Note: the PDK is modified. The flow below ran on ASAP7 with modified .lib files, in which the cells' delays, pin capacitances and power were randomly rescaled. The results are therefore not those of the original ASAP7. The other PDK files (.lef, .gds, wire RC) are unchanged.

<file path="config.mk">
export PLATFORM = asap7
export DESIGN_NAME = axilite_master
export DESIGN_NICKNAME = d
export VERILOG_FILES = /design/src/rtl/axilite_master.sv
export SDC_FILE = /design/constraint.sdc
export NUM_CORES = 1
export LEC_CHECK = 0
export BC_NLDM_LIB_FILES = /design/modified/asap7sc7p5t_AO_RVT_FF_nldm_211120.lib /design/modified/asap7sc7p5t_INVBUF_RVT_FF_nldm_220122.lib /design/modified/asap7sc7p5t_OA_RVT_FF_nldm_211120.lib /design/modified/asap7sc7p5t_SIMPLE_RVT_FF_nldm_211120.lib /design/modified/asap7sc7p5t_SEQ_RVT_FF_nldm_220123.lib
export BUFFER_PORTS_ARGS = -buffer_cell BUFx2_ASAP7_75t_R
export CAP_MARGIN = 20
export CORE_ASPECT_RATIO = 0.9
export CORE_MARGIN = 1.2
export CORE_UTILIZATION = 54
export CORNER = BC
export CTS_BUF_LIST = BUFx4_ASAP7_75t_R
export DETAILED_ROUTE_END_ITERATION = 6
export PLACE_DENSITY = 0.88
export SLEW_MARGIN = 30
export SYNTH_ARGS = -nofsm -noshare
export SYNTH_HDL_FRONTEND = slang
export SYNTH_SLANG_ARGS = --single-unit
</file>
<file path="constraint.sdc">
# times in ps, capacitances in fF
create_clock -name aclk -period 630 [get_ports aclk]
set_input_delay 31.5 -clock aclk [delete_from_list [all_inputs] [get_ports aclk]]
set_output_delay 31.5 -clock aclk [all_outputs]
set_load 0.5 [all_outputs]
</file>
<file path="src/rtl/axilite_master.sv">
// Single-outstanding AXI4-Lite master: one command in, one AXI-Lite transaction out,
// one response back. All AXI outputs are registered; valids never depend on readies.
module axilite_master #(
  parameter int unsigned ADDR_SIZE   = 32,
  parameter int unsigned DATA_WIDTH  = 32,
  parameter logic [1:0]  RESP_OKAY   = 2'b00,
  parameter logic [1:0]  RESP_SLVERR = 2'b10
) (
  input  logic                      aclk,
  input  logic                      aresetn,
  // command side
  input  logic                      cmd_valid,
  output logic                      cmd_ready,
  input  logic                      cmd_write,
  input  logic [ADDR_SIZE-1:0]      cmd_addr,
  input  logic [DATA_WIDTH-1:0]     cmd_wdata,
  input  logic [DATA_WIDTH/8-1:0]   cmd_wstrb,
  // response side
  output logic                      rsp_valid,
  input  logic                      rsp_ready,
  output logic                      rsp_write,
  output logic [DATA_WIDTH-1:0]     rsp_rdata,
  output logic [1:0]                rsp_resp,
  // AXI-Lite write channels
  output logic [ADDR_SIZE-1:0]      awaddr,
  output logic                      awvalid,
  input  logic                      awready,
  output logic [DATA_WIDTH-1:0]     wdata,
  output logic [DATA_WIDTH/8-1:0]   wstrb,
  output logic                      wvalid,
  input  logic                      wready,
  input  logic [1:0]                bresp,
  input  logic                      bvalid,
  output logic                      bready,
  // AXI-Lite read channels
  output logic [ADDR_SIZE-1:0]      araddr,
  output logic                      arvalid,
  input  logic                      arready,
  input  logic [DATA_WIDTH-1:0]     rdata,
  input  logic [1:0]                rresp,
  input  logic                      rvalid,
  output logic                      rready
);

  // Elaboration-time sanity check on the parameter set.
  if ((DATA_WIDTH % 8) != 0 || RESP_SLVERR == RESP_OKAY) begin : g_param_check
    $error("axilite_master: DATA_WIDTH must be a multiple of 8 and response codes distinct");
  end

  typedef enum logic [2:0] {
    StIdle,
    StWrite,
    StWresp,
    StRead,
    StRdata,
    StResp
  } state_e;

  state_e                    state_q, state_d;
  logic                      awvalid_q, awvalid_d;
  logic                      wvalid_q, wvalid_d;
  logic                      arvalid_q, arvalid_d;
  logic                      bready_q, bready_d;
  logic                      rready_q, rready_d;
  logic                      rsp_valid_q, rsp_valid_d;
  logic                      rsp_write_q, rsp_write_d;
  logic [ADDR_SIZE-1:0]      addr_q, addr_d;
  logic [DATA_WIDTH-1:0]     wdata_q, wdata_d;
  logic [DATA_WIDTH/8-1:0]   wstrb_q, wstrb_d;
  logic [DATA_WIDTH-1:0]     rsp_rdata_q, rsp_rdata_d;
  logic [1:0]                rsp_resp_q, rsp_resp_d;

  // AW and W are done once their valid has dropped or handshakes this cycle.
  logic aw_done, w_done;
  assign aw_done = !awvalid_q || awready;
  assign w_done  = !wvalid_q || wready;

  // Next-state and next-output decode; every register holds by default.
  always_comb begin
    state_d     = state_q;
    awvalid_d   = awvalid_q;
    wvalid_d    = wvalid_q;
    arvalid_d   = arvalid_q;
    bready_d    = bready_q;
    rready_d    = rready_q;
    rsp_valid_d = rsp_valid_q;
    rsp_write_d = rsp_write_q;
    addr_d      = addr_q;
    wdata_d     = wdata_q;
    wstrb_d     = wstrb_q;
    rsp_rdata_d = rsp_rdata_q;
    rsp_resp_d  = rsp_resp_q;
    unique case (state_q)
      StIdle: begin
        if (cmd_valid) begin
          addr_d  = cmd_addr;
          wdata_d = cmd_wdata;
          wstrb_d = cmd_wstrb;
          if (cmd_write) begin
            state_d   = StWrite;
            awvalid_d = 1'b1;
            wvalid_d  = 1'b1;
          end else begin
            state_d   = StRead;
            arvalid_d = 1'b1;
          end
        end
      end
      StWrite: begin
        if (awready) awvalid_d = 1'b0;
        if (wready)  wvalid_d  = 1'b0;
        if (aw_done && w_done) begin
          state_d  = StWresp;
          bready_d = 1'b1;
        end
      end
      StWresp: begin
        if (bvalid) begin
          state_d     = StResp;
          bready_d    = 1'b0;
          rsp_valid_d = 1'b1;
          rsp_write_d = 1'b1;
          rsp_rdata_d = '0;
          rsp_resp_d  = bresp;
        end
      end
      StRead: begin
        if (arready) begin
          state_d   = StRdata;
          arvalid_d = 1'b0;
          rready_d  = 1'b1;
        end
      end
      StRdata: begin
        if (rvalid) begin
          state_d     = StResp;
          rready_d    = 1'b0;
          rsp_valid_d = 1'b1;
          rsp_write_d = 1'b0;
          rsp_rdata_d = rdata;
          rsp_resp_d  = rresp;
        end
      end
      StResp: begin
        if (rsp_ready) begin
          state_d     = StIdle;
          rsp_valid_d = 1'b0;
        end
      end
      default: state_d = StIdle;
    endcase
  end

  // State and output registers; reset abandons any in-flight transfer.
  always_ff @(posedge aclk or negedge aresetn) begin
    if (!aresetn) begin
      state_q     <= StIdle;
      awvalid_q   <= 1'b0;
      wvalid_q    <= 1'b0;
      arvalid_q   <= 1'b0;
      bready_q    <= 1'b0;
      rready_q    <= 1'b0;
      rsp_valid_q <= 1'b0;
      rsp_write_q <= 1'b0;
      addr_q      <= '0;
      wdata_q     <= '0;
      wstrb_q     <= '0;
      rsp_rdata_q <= '0;
      rsp_resp_q  <= RESP_OKAY;
    end else begin
      state_q     <= state_d;
      awvalid_q   <= awvalid_d;
      wvalid_q    <= wvalid_d;
      arvalid_q   <= arvalid_d;
      bready_q    <= bready_d;
      rready_q    <= rready_d;
      rsp_valid_q <= rsp_valid_d;
      rsp_write_q <= rsp_write_d;
      addr_q      <= addr_d;
      wdata_q     <= wdata_d;
      wstrb_q     <= wstrb_d;
      rsp_rdata_q <= rsp_rdata_d;
      rsp_resp_q  <= rsp_resp_d;
    end
  end

  assign cmd_ready = (state_q == StIdle);
  assign rsp_valid = rsp_valid_q;
  assign rsp_write = rsp_write_q;
  assign rsp_rdata = rsp_rdata_q;
  assign rsp_resp  = rsp_resp_q;
  assign awaddr    = addr_q;
  assign araddr    = addr_q;
  assign awvalid   = awvalid_q;
  assign wdata     = wdata_q;
  assign wstrb     = wstrb_q;
  assign wvalid    = wvalid_q;
  assign bready    = bready_q;
  assign arvalid   = arvalid_q;
  assign rready    = rready_q;

endmodule

</file>
<file path="asap7_excerpts/config.mk">
# Excerpt of asap7/config.mk
# The design's config.mk overrides what is set with ?=.
export DONT_USE_CELLS          = *x1p*_ASAP7* *xp*_ASAP7*
export DONT_USE_CELLS          += SDF* ICG*
export IO_PLACER_H             ?= M4
export IO_PLACER_V             ?= M5
export MIN_ROUTING_LAYER       ?= M2
export MIN_CLK_ROUTING_LAYER   ?= M4
export MAX_ROUTING_LAYER       ?= M7
</file>
<file path="asap7_excerpts/tech.lef">
# Excerpt of asap7/lef/asap7_tech_1x_201209.lef
LAYER M1
  TYPE ROUTING ;
  DIRECTION VERTICAL ;
  PITCH 0.036 ;
  WIDTH 0.018 ;
END M1
LAYER M2
  TYPE ROUTING ;
  DIRECTION HORIZONTAL ;
  WIDTH 0.018 ;
  PITCH 0.045 0.036 ;
END M2
LAYER M3
  TYPE ROUTING ;
  DIRECTION VERTICAL ;
  PITCH 0.036 ;
  WIDTH 0.018 ;
END M3
LAYER M4
  TYPE ROUTING ;
  DIRECTION HORIZONTAL ;
  PITCH 0.048 ;
  WIDTH 0.024 ;
END M4
LAYER M5
  TYPE ROUTING ;
  DIRECTION VERTICAL ;
  PITCH 0.048 ;
  WIDTH 0.024 ;
END M5
LAYER M6
  TYPE ROUTING ;
  DIRECTION HORIZONTAL ;
  PITCH 0.064 ;
  WIDTH 0.032 ;
END M6
LAYER M7
  TYPE ROUTING ;
  DIRECTION VERTICAL ;
  PITCH 0.064 ;
  WIDTH 0.032 ;
  TYPE ROUTING ;
  DIRECTION VERTICAL ;
END M7
# Excerpt of asap7/lef/asap7sc7p5t_28_R_1x_220121a.lef
SITE asap7sc7p5t
  CLASS CORE ;
  SIZE 0.054 BY 0.270 ;
END asap7sc7p5t
</file>
<file path="asap7_excerpts/setRC.tcl">
# Excerpt of asap7/setRC.tcl
# Resistance in kohm and capacitance in fF, per um of wire. Final timing uses extracted values instead.
set_layer_rc -layer M2 -resistance 4.62311E-02 -capacitance 1.84542E-01
set_layer_rc -layer M3 -resistance 3.63251E-02 -capacitance 1.53955E-01
set_layer_rc -layer M4 -resistance 2.03083E-02 -capacitance 1.89434E-01
set_layer_rc -layer M5 -resistance 1.93005E-02 -capacitance 1.71593E-01
set_layer_rc -layer M6 -resistance 1.18619E-02 -capacitance 1.76146E-01
set_layer_rc -layer M7 -resistance 1.25311E-02 -capacitance 1.47030E-01
set_wire_rc -signal -resistance 3.23151E-02 -capacitance 1.73323E-01
set_wire_rc -clock -resistance 5.13971E-02 -capacitance 1.44549E-01
</file>
<file path="asap7_excerpts/modified/cells.lib">
/* Modified .lib (not the original ASAP7 values) */
/* An excerpt, not the whole library; the values are the modified ones that the flow read. It holds,
   for a selection of cell families, the type with the most instances after synthesis (run 1). Some
   cells of the worst setup path after layout (run 1) are included. Some of that path's arcs have
   their delay table, with only the index points near the path's slews and loads. The other tables
   are samples, cut to their first index points. All files have the units and conditions of the
   first. Other cells, attributes and tables are omitted. */
/* /design/modified/asap7sc7p5t_AO_RVT_FF_nldm_211120.lib (modified) */
library (asap7sc7p5t_AO_RVT_FF_nldm_211120) {
  delay_model : table_lookup;
  capacitive_load_unit (1,ff);
  leakage_power_unit : "1pW";
  time_unit : "1ps";
  voltage_unit : "1V";
  nom_voltage : 0.77;
  lu_table_template (delay_template_7x7_x1) {
    variable_1 : input_net_transition;
    variable_2 : total_output_net_capacitance;
  }
  power_lut_template (power_template_7x7_x1) {
    variable_1 : input_transition_time;
    variable_2 : total_output_net_capacitance;
  }
  cell (AO21x1_ASAP7_75t_R) {
    area : 0.08748;
    leakage_power () {
      value : 184.534;
    }
    pin (Y) {
      direction : output;
      function : "(A1 * A2) + (B)";
      timing () {
        related_pin : "A2";
        timing_sense : positive_unate;
        timing_type : combinational;
        cell_rise (delay_template_7x7_x1) {
          index_1 ("40, 80, 160");
          index_2 ("0.72, 1.44, 2.88");
          values ( \
            "35.794, 40.2282, 48.217", \
            "42.8003, 47.3165, 55.2392", \
            "51.4477, 56.3121, 64.4657" \
          );
        }
      }
      internal_power () {
        related_pin : "B";
        when : "(!A1 * !A2)";
        rise_power (power_template_7x7_x1) {
          index_1 ("5, 10");
          index_2 ("0.72, 1.44, 2.88");
          values ( \
            "0.180616, 0.189113, 0.196482", \
            "0.171944, 0.178936, 0.186563" \
          );
        }
      }
    }
    pin (A1) {
      direction : input;
      capacitance : 0.477406;
    }
    pin (A2) {
      direction : input;
      capacitance : 0.488313;
    }
    pin (B) {
      direction : input;
      capacitance : 0.488537;
    }
  }
}
/* /design/modified/asap7sc7p5t_INVBUF_RVT_FF_nldm_220122.lib (modified) */
library (asap7sc7p5t_INVBUF_RVT_FF_nldm_211120) {
  lu_table_template (delay_template_7x7_x1) {
    variable_1 : input_net_transition;
    variable_2 : total_output_net_capacitance;
  }
  cell (BUFx16f_ASAP7_75t_R) {
    area : 0.32076;
    pin (Y) {
      direction : output;
      function : "A";
      timing () {
        related_pin : "A";
        timing_sense : positive_unate;
        timing_type : combinational;
        cell_rise (delay_template_7x7_x1) {
          index_1 ("20, 40, 80");
          index_2 ("23.04, 46.08, 92.16");
          values ( \
            "39.7977, 48.5641, 65.1017", \
            "47.3005, 56.2494, 72.8051", \
            "57.2041, 66.265, 82.8613" \
          );
        }
      }
    }
    pin (A) {
      direction : input;
      capacitance : 1.89618;
    }
  }
  cell (BUFx2_ASAP7_75t_R) {
    area : 0.0729;
    leakage_power () {
      value : 143.515;
    }
    pin (Y) {
      direction : output;
      function : "A";
    }
    pin (A) {
      direction : input;
      capacitance : 0.421241;
    }
  }
  cell (INVx1_ASAP7_75t_R) {
    area : 0.04374;
    leakage_power () {
      value : 71.4295;
    }
    pin (Y) {
      direction : output;
      function : "!A";
      timing () {
        related_pin : "A";
        timing_sense : negative_unate;
        timing_type : combinational;
        cell_rise (delay_template_7x7_x1) {
          index_1 ("5, 10");
          index_2 ("0.72, 1.44");
          values ( \
            "9.21503, 12.7189", \
            "11.8374, 15.7026" \
          );
        }
      }
    }
    pin (A) {
      direction : input;
      capacitance : 0.464927;
    }
  }
}
/* /design/modified/asap7sc7p5t_OA_RVT_FF_nldm_211120.lib (modified) */
library (asap7sc7p5t_OA_RVT_FF_nldm_211120) {
  lu_table_template (delay_template_7x7_x1) {
    variable_1 : input_net_transition;
    variable_2 : total_output_net_capacitance;
  }
  cell (OAI21x1_ASAP7_75t_R) {
    area : 0.11664;
    leakage_power () {
      value : 157.508;
    }
    pin (Y) {
      direction : output;
      function : "(!A1 * !A2) + (!B)";
      timing () {
        related_pin : "A1";
        timing_sense : negative_unate;
        timing_type : combinational;
        cell_rise (delay_template_7x7_x1) {
          index_1 ("5, 10, 20");
          index_2 ("0.72, 1.44");
          values ( \
            "8.84396, 11.0664", \
            "10.5902, 12.7779", \
            "13.5046, 16.2104" \
          );
        }
      }
    }
    pin (A1) {
      direction : input;
      capacitance : 1.12768;
    }
    pin (A2) {
      direction : input;
      capacitance : 0.981817;
    }
    pin (B) {
      direction : input;
      capacitance : 1.25479;
    }
  }
}
/* /design/modified/asap7sc7p5t_SIMPLE_RVT_FF_nldm_211120.lib (modified) */
library (asap7sc7p5t_SIMPLE_RVT_FF_nldm_250407) {
  lu_table_template (delay_template_7x7) {
    variable_1 : input_net_transition;
    variable_2 : total_output_net_capacitance;
  }
  power_lut_template (power_template_7x7) {
    variable_1 : input_transition_time;
    variable_2 : total_output_net_capacitance;
  }
  cell (AND2x4_ASAP7_75t_R) {
    area : 0.1458;
    pin (Y) {
      direction : output;
      function : "(A * B)";
      timing () {
        related_pin : "B";
        timing_sense : positive_unate;
        timing_type : combinational;
        cell_rise (delay_template_7x7) {
          index_1 ("20, 40, 80");
          index_2 ("5.76, 11.52, 23.04");
          values ( \
            "30.4751, 36.8601, 48.6102", \
            "35.4866, 41.9842, 53.9285", \
            "41.9846, 48.5032, 60.3451" \
          );
        }
      }
    }
    pin (A) {
      direction : input;
      capacitance : 0.812369;
    }
    pin (B) {
      direction : input;
      capacitance : 0.782856;
    }
  }
  cell (AND3x1_ASAP7_75t_R) {
    area : 0.08748;
    cell_leakage_power : 116.713;
    leakage_power () {
      value : 116.713;
    }
    pin (Y) {
      direction : output;
      function : "(A * B * C)";
      timing () {
        related_pin : "B";
        timing_sense : positive_unate;
        timing_type : combinational;
        cell_rise (delay_template_7x7) {
          index_1 ("40, 80, 160");
          index_2 ("1.44, 2.88, 5.76");
          values ( \
            "36.9429, 43.698, 55.7922", \
            "42.872, 49.6879, 61.7996", \
            "51.3344, 58.4273, 70.6053" \
          );
        }
      }
    }
    pin (A) {
      direction : input;
      capacitance : 0.470392;
    }
    pin (B) {
      direction : input;
      capacitance : 0.440962;
    }
    pin (C) {
      direction : input;
      capacitance : 0.4647;
    }
  }
  cell (NAND2x1_ASAP7_75t_R) {
    area : 0.08748;
    cell_leakage_power : 162.841;
    leakage_power () {
      value : 162.841;
    }
    pin (Y) {
      direction : output;
      function : "(!A) + (!B)";
      timing () {
        related_pin : "A";
        timing_sense : negative_unate;
        timing_type : combinational;
        cell_rise (delay_template_7x7) {
          index_1 ("5, 10, 20");
          index_2 ("0.72, 1.44, 2.88");
          values ( \
            "11.3222, 14.2455, 19.928", \
            "13.7152, 16.656, 22.3771", \
            "17.9497, 21.4487, 27.3954" \
          );
        }
      }
    }
    pin (A) {
      direction : input;
      capacitance : 0.863184;
    }
    pin (B) {
      direction : input;
      capacitance : 0.86444;
    }
  }
  cell (NOR2x1_ASAP7_75t_R) {
    area : 0.08748;
    cell_leakage_power : 115.6;
    leakage_power () {
      value : 115.6;
    }
    pin (Y) {
      direction : output;
      function : "(!A * !B)";
      timing () {
        related_pin : "A";
        timing_sense : negative_unate;
        timing_type : combinational;
        cell_rise (delay_template_7x7) {
          index_1 ("5, 10");
          index_2 ("0.72, 1.44");
          values ( \
            "7.96274, 10.1797", \
            "9.39302, 11.6807" \
          );
        }
      }
      internal_power () {
        related_pin : "B";
        rise_power (power_template_7x7) {
          index_1 ("5, 10, 20");
          index_2 ("0.72, 1.44, 2.88");
          values ( \
            "0.664366, 0.679719, 0.692068", \
            "0.647295, 0.660028, 0.676808", \
            "0.644279, 0.650739, 0.661441" \
          );
        }
      }
    }
    pin (A) {
      direction : input;
      capacitance : 0.784397;
    }
    pin (B) {
      direction : input;
      capacitance : 0.795017;
    }
  }
  cell (OR3x1_ASAP7_75t_R) {
    area : 0.08748;
    cell_leakage_power : 160.903;
    leakage_power () {
      value : 160.903;
    }
    pin (Y) {
      direction : output;
      function : "(A) + (B) + (C)";
      timing () {
        related_pin : "A";
        timing_sense : positive_unate;
        timing_type : combinational;
        cell_rise (delay_template_7x7) {
          index_1 ("5, 10, 20");
          index_2 ("0.72, 1.44, 2.88");
          values ( \
            "18.0738, 21.8396, 28.8981", \
            "20.6199, 24.3905, 31.4625", \
            "24.0976, 27.9225, 35.0914" \
          );
        }
      }
    }
    pin (A) {
      direction : input;
      capacitance : 0.62101;
    }
    pin (B) {
      direction : input;
      capacitance : 0.582528;
    }
    pin (C) {
      direction : input;
      capacitance : 0.613955;
    }
  }
  cell (TIEHIx1_ASAP7_75t_R) {
    area : 0.04374;
    cell_leakage_power : 1.1416;
    leakage_power () {
      value : 1.1416;
    }
    pin (H) {
      direction : output;
      function : "1";
    }
  }
}
/* /design/modified/asap7sc7p5t_SEQ_RVT_FF_nldm_220123.lib (modified) */
library (asap7sc7p5t_SEQ_RVT_FF_nldm_220123) {
  lu_table_template (delay_template_7x7) {
    variable_1 : input_net_transition;
    variable_2 : total_output_net_capacitance;
  }
  power_lut_template (passive_power_template_7x1) {
    variable_1 : input_transition_time;
  }
  cell (DFFASRHQNx1_ASAP7_75t_R) {
    area : 0.37908;
    leakage_power () {
      value : 400.409;
    }
    pin (QN) {
      direction : output;
      function : "IQN";
      timing () {
        related_pin : "CLK";
        timing_sense : non_unate;
        timing_type : rising_edge;
        cell_rise (delay_template_7x7) {
          index_1 ("10, 20, 40, 80");
          index_2 ("11.52, 23.04");
          values ( \
            "102.133, 144.523", \
            "105.865, 148.256", \
            "111.276, 153.693", \
            "118.382, 160.709" \
          );
        }
      }
    }
    pin (CLK) {
      direction : input;
      capacitance : 0.432711;
      internal_power () {
        when : "(!D * !RESETN * !SETN * !QN)";
        rise_power (passive_power_template_7x1) {
          index_1 ("5, 10");
          values ( \
            "0.431505, 0.425261" \
          );
        }
      }
    }
    pin (D) {
      direction : input;
      capacitance : 0.536149;
    }
    pin (RESETN) {
      direction : input;
      capacitance : 0.690502;
    }
    pin (SETN) {
      direction : input;
      capacitance : 1.00144;
    }
    ff (IQN,IQNN) {
      clear : "!SETN";
      clocked_on : "CLK";
      next_state : "!D";
      preset : "!RESETN";
    }
  }
}
</file>
(results with the modified .lib)
## The excerpt's cells in the synthesized netlist (run 1)

Cells by type:

| cell type | number | total area (um^2) |
|---|---|---|
| INVx1 | 118 | 5.161 |
| DFFASRHQNx1 | 112 | 42.457 |
| AO21x1 | 80 | 6.998 |
| NOR2x1 | 69 | 6.036 |
| BUFx2 | 41 | 2.989 |
| AND3x1 | 10 | 0.875 |
| OAI21x1 | 4 | 0.467 |
| NAND2x1 | 4 | 0.350 |
| OR3x1 | 4 | 0.350 |
| AND2x4 | 1 | 0.146 |
| TIEHIx1 | 1 | 0.044 |
| types not in the excerpt (19) | 74 | 9.783 |
| all cells | 518 | 75.656 |

## Slew, load and delay along the final worst setup path (run 1)

Loads are pin plus wire capacitance. Wire resistance can move a delay away from a plain table lookup.

| launch | value |
|---|---|
| path kind | reg2reg |
| launch clock arrival | 89.4 ps |

Arcs:

| cell type | timing arc | edges | wire delay to the input (ps) | input transition (ps) | load (fF) | arc delay (ps) |
|---|---|---|---|---|---|---|
| DFFASRHQNx1 | CLK->QN | rise->rise | 0.0 | 36.2 | 12.22 | 112.4 |
| AND3x1 | B->Y | rise->rise | 0.8 | 114.5 | 1.68 | 47.6 |
| AND2x4 | B->Y | rise->rise | 0.2 | 24.3 | 12.92 | 38.7 |
| BUFx16f | A->Y | rise->rise | 0.9 | 36.0 | 40.16 | 46.3 |
| BUFx16f | A->Y | rise->rise | 15.8 | 67.2 | 37.90 | 56.2 |
| AO21x1 | A2->Y | rise->rise | 13.5 | 60.9 | 1.13 | 41.9 |

| end of the path | value |
|---|---|
| arrival time | 463.9 ps |
| data required time | 701.6 ps |
| path slack | 237.7 ps |

(results with the modified .lib)
==> results.py, run 1 <==
metrics = {
    "status": {
        "status": "complete, no violations",
    },
    "sta": {
        "slew_headroom_pct": 45.1,
        "fmax_mhz": 2550,
        "finalWorstSetupSlack_ps": 238,
        "fin_crit_sh_pct": 62.3,
        "worst_pin_slew_ps": 176,
        "finalClockSkew_ps": 4.24,
        "fin_crit_ps": 392,
        "setup_violations": 0,
        "maxSlewViolCount": 0,
        "tns_ps": 0,
        "finalHoldViolations": 0,
        "grt_setup_unrepaired": "false",
    },
    "detailed_routing": {
        "drtPass1Iterations": 4,
        "ant_nets": 0,
        "drc": 0,
        "avgViaCountPerCell": 6.19,
        "num_vias": 7084,
        "wire_per_inst_um": 1.98,
        "wl_m4_um": 315,
        "wl_m3_mm": 1.16,
        "drt-m2-wl_um": 650,
        "drt_iter0_markers": 285,
        "drt_wl_total_mm": 2.27,
    },
    "pwr": {
        "p_leak_uw": 0.0982,
        "power_switching_uw": 408,
        "seqPwrFrac_pct": 40.7,
        "switching_share_pct": 25.2,
        "internal_power_uw": 1210,
        "pwr-share-comb_pct": 50.0,
        "power.density_nw_per_um2": 14200,
        "irDropWorstVdd_v": 0.00507,
        "power.share.clock_pct": 9.3,
    },
    "finish": {
        "final_area_um2": 114,
        "final_common_cell": "BUFx2",
        "layout.cells.most_common_list": "BUFx2 (472), INVx1 (118), DFFASRHQNx1 (112), TIEHIx1 (112), AO21x1 (80)",
        "fillers": 469,
        "layout.nets": 1171,
        "area_growth_pct": 51.0,
        "drive_gt1_share_pct": 47.7,
        "antenna_cells": 0,
    },
    "clock_network": {
        "cts_tree": "built",
        "root_buffer": "BUFx4",
        "clkTransAtPathRegs_ps": 37,
        "cts-resized-gates": 0,
        "insertion_delay_ps": 89,
        "cts_buffer_depth": 2,
        "cts.sinks": 112,
        "cts_buffers": 9,
        "htreeDepth": 3,
        "ctsHoldBuffers": 186,
        "postCtsSetupRepairBufs": 0,
    },
    "synthesis": {
        "synth_area_um2": 75.7,
        "synth_top_flop_cell": "DFFASRHQNx1",
        "syn_avg_cell_area_um2": 0.146,
        "synth_cells": 518,
        "ys_types": 30,
        "ys_warn_count": 1,
        "synthArstFlopShare_pct": 100,
        "yosysSeqAreaShare_pct": 56.1,
        "ys_ff_latch": 112,
    },
    "critical_path": {
        "regToRegSetupSlack_ps": 238,
        "arrival_ps": 464,
        "required_ps": 702,
        "end_kind": "register",
        "path_class": "reg2reg",
        "crit_path_start_kind": "register",
        "worstPathMaxFanout": 51,
    },
    "job": {
        "max-cap-violations": 0,
    },
    "grt": {
        "grt_start_max_net_pins": 116,
        "overflow": 0,
        "grt_pass1_vias": 6564,
        "grt_pass1_wl_mm": 3.33,
        "grt_util_all_layers_pct": 12.8,
    },
    "worst_hold_path": {
        "hold_path_class": "in2reg",
    },
    "placement": {
        "gp_congestion": 0.548,
        "dp_slack_ps": 229,
        "port_buffers": 255,
        "post_dp_cell_area_um2": 95.6,
        "post-dp-hpwl_mm": 1.34,
    },
    "die": {
        "dieArea_um2": 203,
        "io_pins": 256,
        "start_util_pct": 55.0,
        "core_um2": 137,
        "die_w_um": 14.9,
        "die_h_um": 13.6,
        "rows": 41,
    },
}
==> through the flow <==
stage / cells / hold WS (ps) / power (uW) / utilization (%)
after CTS: 1108 / -34.3 / 1580 / 80.5
after global placement: 906 / 28.8 / 1390 / 69.5
after detailed placement: 906 / 29.3 / 1400 / 69.5
final: 1144 / 7.47 / 1620 / 83.1
after floorplan: 629 / 8.17 / 1190 / -
after global routing: 1144 / 0.252 / 1670 / 83.1
==> power groups by stage <==
| stage | combinational, uW | clock (uW) | sequential [uW] |
|---|---|---|---|
| final | 810 | 150 | 658 |
| after global routing | 842 | 159 | 665 |
| after CTS | 775 | 150 | 655 |
| after detailed placement | 736 | 0 | 666 |
| after global placement | 726 | 0 | 662 |
| after floorplan | 541 | 0 | 645 |
==> synth_stat cells (3+ instances only) <==
cell           n  share of area, %
AND2x2         3              0.35
AND3x1        10               1.2
AO21x1        80               9.3
AO22x1        32               5.6
BUFx12f        6               2.1
BUFx2         41               4.0
BUFx3          8              0.93
BUFx4f         3              0.46
BUFx6f         3              0.58
DFFASRHQNx1  112                56
INVx1        118               6.8
NAND2x1        4              0.46
NOR2x1        69               8.0
OA21x2         3              0.40
OAI21x1        4              0.62
OR3x1          4              0.46
==> registers in the layout (all words and copies together) (netlist names) <==
name,cells
rsp_resp,2
awvalid,1
rready,1
state_q,3
arvalid,1
araddr,32
rsp_valid,1
wstrb,4
rsp_write,1
rsp_rdata,32
wdata,32
wvalid,1
bready,1
==> metal layers <==
layer / vias up / global-route usage (%) / part of all wire [%]
M7: - / 0 / 0
M6: 0 / 0 / 0
M5: 0 / 5.44 / 6.5
M4: 166 / 5.24 / 14
M3: 718 / 27.5 / 51
M2: 3664 / 24.7 / 29
M1: 2536 / - / -
==> area by class of cell <==
class | instances | area, um^2 | area share [%]
Tie cell | 112 | 4.90 | 4.29
Tap cell | 82 | 2.39 | 2.09
Inverter | 119 | 5.23 | 4.58
Multi-Input combinational cell | 224 | 21.8 | 19.0
Clock buffer | 10 | 1.02 | 0.893
Timing Repair Buffer | 479 | 36.0 | 31.5
Sequential cell | 112 | 42.5 | 37.2
Clock inverter | 6 | 0.510 | 0.447
==> cell families (layout without fill, tap and decap cells) <==
logic type	Yosys count	after routing	synth area share [%]
and+or+nand+nor	95	95	11.2
buffers and inverters	181	614	15.1
other	1	112	0.0578
DFF	112	112	56.1
AOI/OAI and AO/OA	129	129	17.6
==> worst paths after layout <==
check	endpoint	cells past startpoint	startpoint
min in group asynchronous	rsp_rdata[22]	5	aresetn
max in group asynchronous	araddr[25]	6	aresetn
min	wvalid	4	wready
max	araddr[29]	5	state_q[0]
max reg2reg	araddr[29]	5	state_q[0]
min reg2reg	rsp_write	1	rsp_write
==> worst max-delay path, stage by stage (launching register included) <==
cell         delay (ps)
DFFASRHQNx1         112
AND3x1               48
AND2x4               39
BUFx16f              46
BUFx16f              56
AO21x1               42
Note: power is estimated with default switching activity, not from simulation.
==> inputs of run 2 (changes only) <==
--- a/config.mk
+++ b/config.mk
@@ -5,16 +5,17 @@
 export SDC_FILE = /design/constraint.sdc
 export NUM_CORES = 1
 export LEC_CHECK = 0
+export ABC_AREA = 1
 export BC_NLDM_LIB_FILES = /design/modified/asap7sc7p5t_AO_RVT_FF_nldm_211120.lib /design/modified/asap7sc7p5t_INVBUF_RVT_FF_nldm_220122.lib /design/modified/asap7sc7p5t_OA_RVT_FF_nldm_211120.lib /design/modified/asap7sc7p5t_SIMPLE_RVT_FF_nldm_211120.lib /design/modified/asap7sc7p5t_SEQ_RVT_FF_nldm_220123.lib
 export BUFFER_PORTS_ARGS = -buffer_cell BUFx2_ASAP7_75t_R
 export CAP_MARGIN = 20
 export CORE_ASPECT_RATIO = 0.9
 export CORE_MARGIN = 1.2
-export CORE_UTILIZATION = 54
+export CORE_UTILIZATION = 46
 export CORNER = BC
 export CTS_BUF_LIST = BUFx4_ASAP7_75t_R
 export DETAILED_ROUTE_END_ITERATION = 6
-export PLACE_DENSITY = 0.88
+export PLACE_DENSITY = 0.8
 export SLEW_MARGIN = 30
 export SYNTH_ARGS = -nofsm -noshare
 export SYNTH_HDL_FRONTEND = slang
==> constraint.sdc (replaced) <==
# times in ps, capacitances in fF
create_clock -name aclk -period 327 [get_ports aclk]
set_input_delay 16.35 -clock aclk [delete_from_list [all_inputs] [get_ports aclk]]
set_output_delay 16.35 -clock aclk [all_outputs]
set_load 0.5 [all_outputs]
(results with the modified .lib)
==> run 2 against run 1 <==
Sequential share of layout area fell by 3.9 points. Register-to-register slack got worse by 240 ps. Critical path type unchanged. Core utilization shrank 6.6 points. First-iteration DRC count down 42%.
==> results.py, run 2 <==
metrics = {
    "placement": {
        "post_dp_cell_area_um2": 101,
        "gp_congestion": 0.544,
        "port_buffers": 255,
        "dp_slack_ps": 36.5,
        "post-dp-hpwl_mm": 1.41,
    },
    "synthesis": {
        "synth_top_area_share_pct": 53.8,
        "netlist_top_cells_area": "DFFASRHQNx1 (54%), NOR2x1 (9.9%), AO21x1 (7.7%), INVx1 (6.7%), OAI21x1 (5.9%)",
        "syn_avg_cell_area_um2": 0.142,
        "synth_area_leader_cell": "DFFASRHQNx1",
        "yosysMostFrequentCell": "INVx1",
        "synth_area_um2": 78.9,
        "synthArstFlopShare_pct": 100,
        "synth_common_cells": "INVx1 (120), DFFASRHQNx1 (112), NOR2x1 (89), AO21x1 (69), NAND2x1 (44)",
        "ys_warn_count": 1,
        "ys_types": 24,
        "ys_ff_latch": 112,
        "synth_cells": 556,
        "yosysSeqAreaShare_pct": 53.8,
        "synth_top_flop_cell": "DFFASRHQNx1",
    },
    "critical_path": {
        "critPathMaxStageDelay_ps": 94,
        "worstPathMaxFanout": 32,
        "path_class": "reg2reg",
        "crit_slowest_cell": "DFFASRHQNx1",
        "crit_path_start_kind": "register",
        "required_ps": 400,
        "end_kind": "register",
        "path_buf_inv": 2,
        "crit_family": "flip-flops",
        "path_cells": "NAND3x2, NOR2x2, BUFx6f, NOR2x1, AO21x1, BUFx2",
        "arrival_ps": 400,
    },
    "pwr": {
        "p_leak_uw": 0.117,
        "irDropWorstVdd_v": 0.00660,
        "power.density_nw_per_um2": 26900,
    },
    "grt": {
        "grt_util_all_layers_pct": 10.1,
        "grt_start_max_net_pins": 49,
        "grt_pass1_wl_mm": 3.16,
        "overflow": 0,
        "grt_pass1_vias": 6433,
    },
    "finish": {
        "layout.nets": 1338,
        "final_area_um2": 128,
        "layout.cells.most_common_list": "BUFx2 (585), INVx1 (120), DFFASRHQNx1 (112), TIEHIx1 (112), NOR2x1 (88)",
        "final_common_cell": "BUFx2",
        "antenna_cells": 0,
        "drive_gt1_share_pct": 51.2,
        "area_growth_pct": 61.7,
    },
    "detailed_routing": {
        "wl_m3_mm": 1.22,
        "drc": 0,
        "num_vias": 7566,
        "drt_wl_total_mm": 2.37,
        "drt_iter0_markers": 166,
        "wire_per_inst_um": 1.80,
        "ant_nets": 0,
        "wl_m4_um": 267,
        "drtPass1Iterations": 4,
        "drt-m2-wl_um": 725,
        "avgViaCountPerCell": 5.74,
    },
    "die": {
        "io_pins": 256,
        "core_um2": 167,
        "start_util_pct": 47.3,
        "die_h_um": 14.8,
        "dieArea_um2": 240,
        "rows": 45,
        "die_w_um": 16.2,
    },
    "sta": {
        "fin_crit_ps": 326,
        "slew_headroom_pct": 59.9,
        "setup_violations": 0,
        "grt_setup_unrepaired": "true",
        "maxSlewViolCount": 0,
        "finalWorstSetupSlack_ps": 0.748,
        "finalClockSkew_ps": 6.29,
        "worst_pin_slew_ps": 128,
        "fin_crit_sh_pct": 99.8,
        "finalHoldViolations": 0,
        "fmax_mhz": 3070,
    },
    "clock_network": {
        "insertion_delay_ps": 92,
        "cts_buffer_depth": 2,
        "cts_tree": "built",
        "htreeDepth": 3,
        "cts_buffers": 9,
        "cts.sinks": 112,
        "root_buffer": "BUFx4",
        "clkTransAtPathRegs_ps": 40,
        "cts-resized-gates": 0,
    },
    "status": {
        "status": "complete, no violations",
    },
    "job": {
        "max-cap-violations": 0,
    },
    "worst_hold_path": {
        "hold_path_class": "in2reg",
    },
}
[run 2: cell count changes after synthesis, sizes merged, moves of 4 or more]
cell / before / now
BUF: 62 / 56
AO21: 80 / 69
OR3: 4 / 0
OAI21: 4 / 40
NOR2: 69 / 92
AND2: 4 / 0
AND3: 10 / 1
AO22: 32 / 0
INV: 119 / 123
NAND2: 4 / 45
NOR3: 0 / 10
[run 2: timing repair]
item,4_1_cts,5_1_grt
setup buffers,0,6
hold buffers,198,133
setup endpoints to repair,0,29
hold endpoints to repair,138,50
[run 2: cell families (layout without fill, tap and decap cells)]
kind of cell / after synthesis / count (layout) / share of synthesized area [%]
buffers and inverters: 179 / 741 / 13.6
AND/OR/NAND/NOR: 151 / 151 / 18.3
AO/OA/AOI/OAI: 113 / 113 / 14.2
flip-flops: 112 / 112 / 53.8
other: 1 / 112 / 0.0554
[run 2: worst paths after layout]
| path | startpoint | end | slack [ps] | depth (start not counted) |
|---|---|---|---|---|
| max in group asynchronous | aresetn | rsp_rdata[8] | 255 | 5 |
| worst max register to register | state_q[1] | araddr[16] | 0.7 | 6 |
| worst min-delay path | rvalid | rsp_valid | 8 | 7 |
| min in group asynchronous | aresetn | rsp_rdata[18] | 16 | 5 |
| worst min register to register | rsp_rdata[5] | rsp_rdata[5] | 50 | 1 |
| worst max-delay path | state_q[1] | araddr[16] | 0.7 | 6 |
[run 2: layout make-up]
type                            count  area (um^2)
Tap cell                           90         2.62
Tie cell                          112         4.90
Clock buffer                        9        0.919
Fill cell                         655         39.1
Inverter                          123         5.60
Clock inverter                      7        0.860
Multi-Input combinational cell    264         25.7
Sequential cell                   112         42.5
Timing Repair Buffer              602         44.5
[run 2: worst min-delay path, delay by kind of cell]
kind            cells  cell delay (ps)
simple gates        4               55
buf+inv             2               44
compound gates      1                8
[run 2: stage by stage]
step	setup TNS (ps)	cells	utilization, %	power, uW	hold slack (ps)
after global routing	-74.1	1319	76.6	3540	3.69
after CTS	0	1180	70.4	3190	-54.5
after global placement	0	966	60.7	2690	33.1
after floorplan	0	667	-	2250	-6.98
final	0	1319	76.6	3440	8.32
after detailed placement	0	966	60.7	2710	32.8
[run 2: per-layer routing]
metal / vias up / track usage, % / share of wire, %
M7: - / 0 / 0
M6: 0 / 0 / 0
M5: 0 / 5.11 / 6.5
M4: 160 / 3.54 / 11
M3: 592 / 20.2 / 52
M2: 3971 / 21.0 / 31
M1: 2843 / - / -
[run 2: power breakdown]
group	internal [uW]	switching (uW)
Sequential	1090	162
Combinational	1310	587
Clock	132	157
Total	2530	907
==> inputs of run 3 (changes only) <==
--- a/config.mk
+++ b/config.mk
@@ -9,7 +9,7 @@
 export BC_NLDM_LIB_FILES = /design/modified/asap7sc7p5t_AO_RVT_FF_nldm_211120.lib /design/modified/asap7sc7p5t_INVBUF_RVT_FF_nldm_220122.lib /design/modified/asap7sc7p5t_OA_RVT_FF_nldm_211120.lib /design/modified/asap7sc7p5t_SIMPLE_RVT_FF_nldm_211120.lib /design/modified/asap7sc7p5t_SEQ_RVT_FF_nldm_220123.lib
 export BUFFER_PORTS_ARGS = -buffer_cell BUFx2_ASAP7_75t_R
 export CAP_MARGIN = 20
-export CORE_ASPECT_RATIO = 0.9
+export CORE_ASPECT_RATIO = 1.2
 export CORE_MARGIN = 1.2
 export CORE_UTILIZATION = 46
 export CORNER = BC
(results with the modified .lib)
==> run 3 against run 2 <==
Non-clock buffer count is 9 higher. Count of clock-buffer cells in the layout is 1 higher. Setup slack better by 4.7 ps. Highest routed layer unchanged.
==> results.py, run 3 (synthesized netlist as in run 2, its figures left out) <==
metrics = {
    "detailed_routing": {
        "drt_iter0_markers": 164,
        "ant_nets": 0,
        "drc": 0,
        "drt_wl_total_mm": 2.43,
        "wire_per_inst_um": 1.81,
        "drtPass1Iterations": 4,
        "num_vias": 7671,
        "avgViaCountPerCell": 5.72,
    },
    "die": {
        "core_um2": 167,
        "rows": 52,
        "dieArea_um2": 240,
        "die_h_um": 16.7,
        "io_pins": 256,
        "die_w_um": 14.4,
        "start_util_pct": 47.3,
    },
    "pwr": {
        "internal_power_uw": 2450,
        "seqPwrFrac_pct": 37.5,
        "power.share.clock_pct": 9.1,
        "switching_share_pct": 26.9,
        "power_switching_uw": 900,
        "pwr-share-comb_pct": 53.5,
        "irDropWorstVdd_v": 0.00613,
        "power.density_nw_per_um2": 26000,
        "p_leak_uw": 0.119,
    },
    "sta": {
        "setup_violations": 0,
        "fin_crit_sh_pct": 98.3,
        "slew_headroom_pct": 46.2,
        "fmax_mhz": 3110,
        "finalWorstSetupSlack_ps": 5.48,
        "finalHoldViolations": 0,
        "worst_pin_slew_ps": 172,
        "finalClockSkew_ps": 5.77,
        "maxSlewViolCount": 0,
        "fin_crit_ps": 322,
    },
    "clock_network": {
        "root_buffer": "BUFx4",
        "cts_buffer_depth": 2,
        "clkTransAtPathRegs_ps": 40,
        "htreeDepth": 3,
        "insertion_delay_ps": 92,
        "cts.sinks": 112,
        "cts_tree": "built",
        "cts_buffers": 9,
    },
    "finish": {
        "stdcell_count": 1342,
        "layout.nets": 1347,
        "drive_gt1_share_pct": 51.5,
        "layout.cells.most_common_list": "BUFx2 (590), INVx1 (120), DFFASRHQNx1 (112), TIEHIx1 (112), NOR2x1 (88)",
        "fillers": 620,
        "antenna_cells": 0,
        "final_common_cell": "BUFx2",
        "area_growth_pct": 63.3,
    },
    "critical_path": {
        "arrival_ps": 394,
        "crit_path_start_kind": "register",
        "worstPathMaxFanout": 18,
        "path_class": "reg2reg",
        "end_kind": "register",
        "required_ps": 399,
    },
    "grt": {
        "grt_util_all_layers_pct": 10.5,
        "grt_pass1_wl_mm": 3.24,
        "grt_pass1_vias": 6561,
        "grt_start_max_net_pins": 35,
        "overflow": 0,
    },
    "placement": {
        "port_buffers": 255,
        "gp_congestion": 0.556,
        "dp_slack_ps": 33.2,
        "post-dp-hpwl_mm": 1.46,
        "dp.cells": 981,
    },
    "status": {
        "status": "complete, no violations",
    },
    "job": {
        "max-cap-violations": 0,
    },
    "worst_hold_path": {
        "hold_path_class": "in2reg",
    },
}
run 3: cell count changes in the layout (fill, tap and decap cells not counted), sizes merged:
cell,previous run,this run
BUF,611,621
CKINVDC,1,0
run 3: power by group through the flow:
| stage | combinational, uW | clock, uW | sequential (uW) |
|---|---|---|---|
| after detailed placement | 1450 | 0 | 1270 |
| after global routing | 1860 | 321 | 1270 |
| final | 1790 | 303 | 1260 |
| after floorplan | 1020 | 0 | 1230 |
| after global placement | 1430 | 0 | 1270 |
| after CTS | 1570 | 306 | 1250 |
run 3: routing by layer:
layer / up-vias / track usage, % / routed length (um)
M3: 684 / 22.1 / 1300
M6: 0 / 0 / 0
M4: 159 / 3.31 / 268
M7: - / 0 / 0
M1: 2861 / - / -
M2: 3967 / 21.2 / 710
M5: 0 / 4.53 / 151
run 3: final cells by class:
class | instances | area, um^2 | area share [%]
tap | 104 | 3.03 | 2.35
clock inverter | 6 | 0.627 | 0.487
tie | 112 | 4.90 | 3.80
sequential | 112 | 42.5 | 33.0
clock buffer | 10 | 1.02 | 0.792
timing repair buffer | 611 | 45.5 | 35.3
inverter | 123 | 5.60 | 4.35
multi-input combinational | 264 | 25.7 | 19.9
run 3: path summary, 6_finish.rpt:
check	startpoint	endpoint	slack [ps]	cells after the start
setup / recovery	state_q[1]	araddr[24]	5	6
hold / removal	rdata[10]	rsp_rdata[10]	10	6
setup reg to reg	state_q[1]	araddr[24]	5	6
hold reg to reg	rsp_rdata[22]	rsp_rdata[22]	50	1
max in group asynchronous	aresetn	rsp_write	231	5
min in group asynchronous	aresetn	araddr[19]	16	5
run 3: timing repair:
item	in CTS	in global routing
endpoints found under the setup margin	0	23
hold endpoints to repair	143	73
setup buffers	0	9
gates resized for setup	0	2
hold buffers	201	135
run 3: worst max-delay path: stages (launching register included):
cell         delay, ps
DFFASRHQNx1         91
NAND3x2             44
NOR2x2              39
BUFx6f              54
NOR2x1              12
AO21x1              24
BUFx2               28
run 3: stage by stage:
step / setup TNS, ps / cell area (um^2) / total power [uW] / hold WS [ps] / utilization, %
global route: -0.607 / 129 / 3450 / 5.96 / 77.2
global placement: 0 / 102 / 2690 / 40.5 / 61.0
CTS: 0 / 118 / 3130 / -53.7 / 70.8
floorplan: 0 / 83.7 / 2250 / -6.98 / -
finish: 0 / 129 / 3350 / 10.4 / 77.2
detailed placement: 0 / 102 / 2720 / 41.1 / 61.0
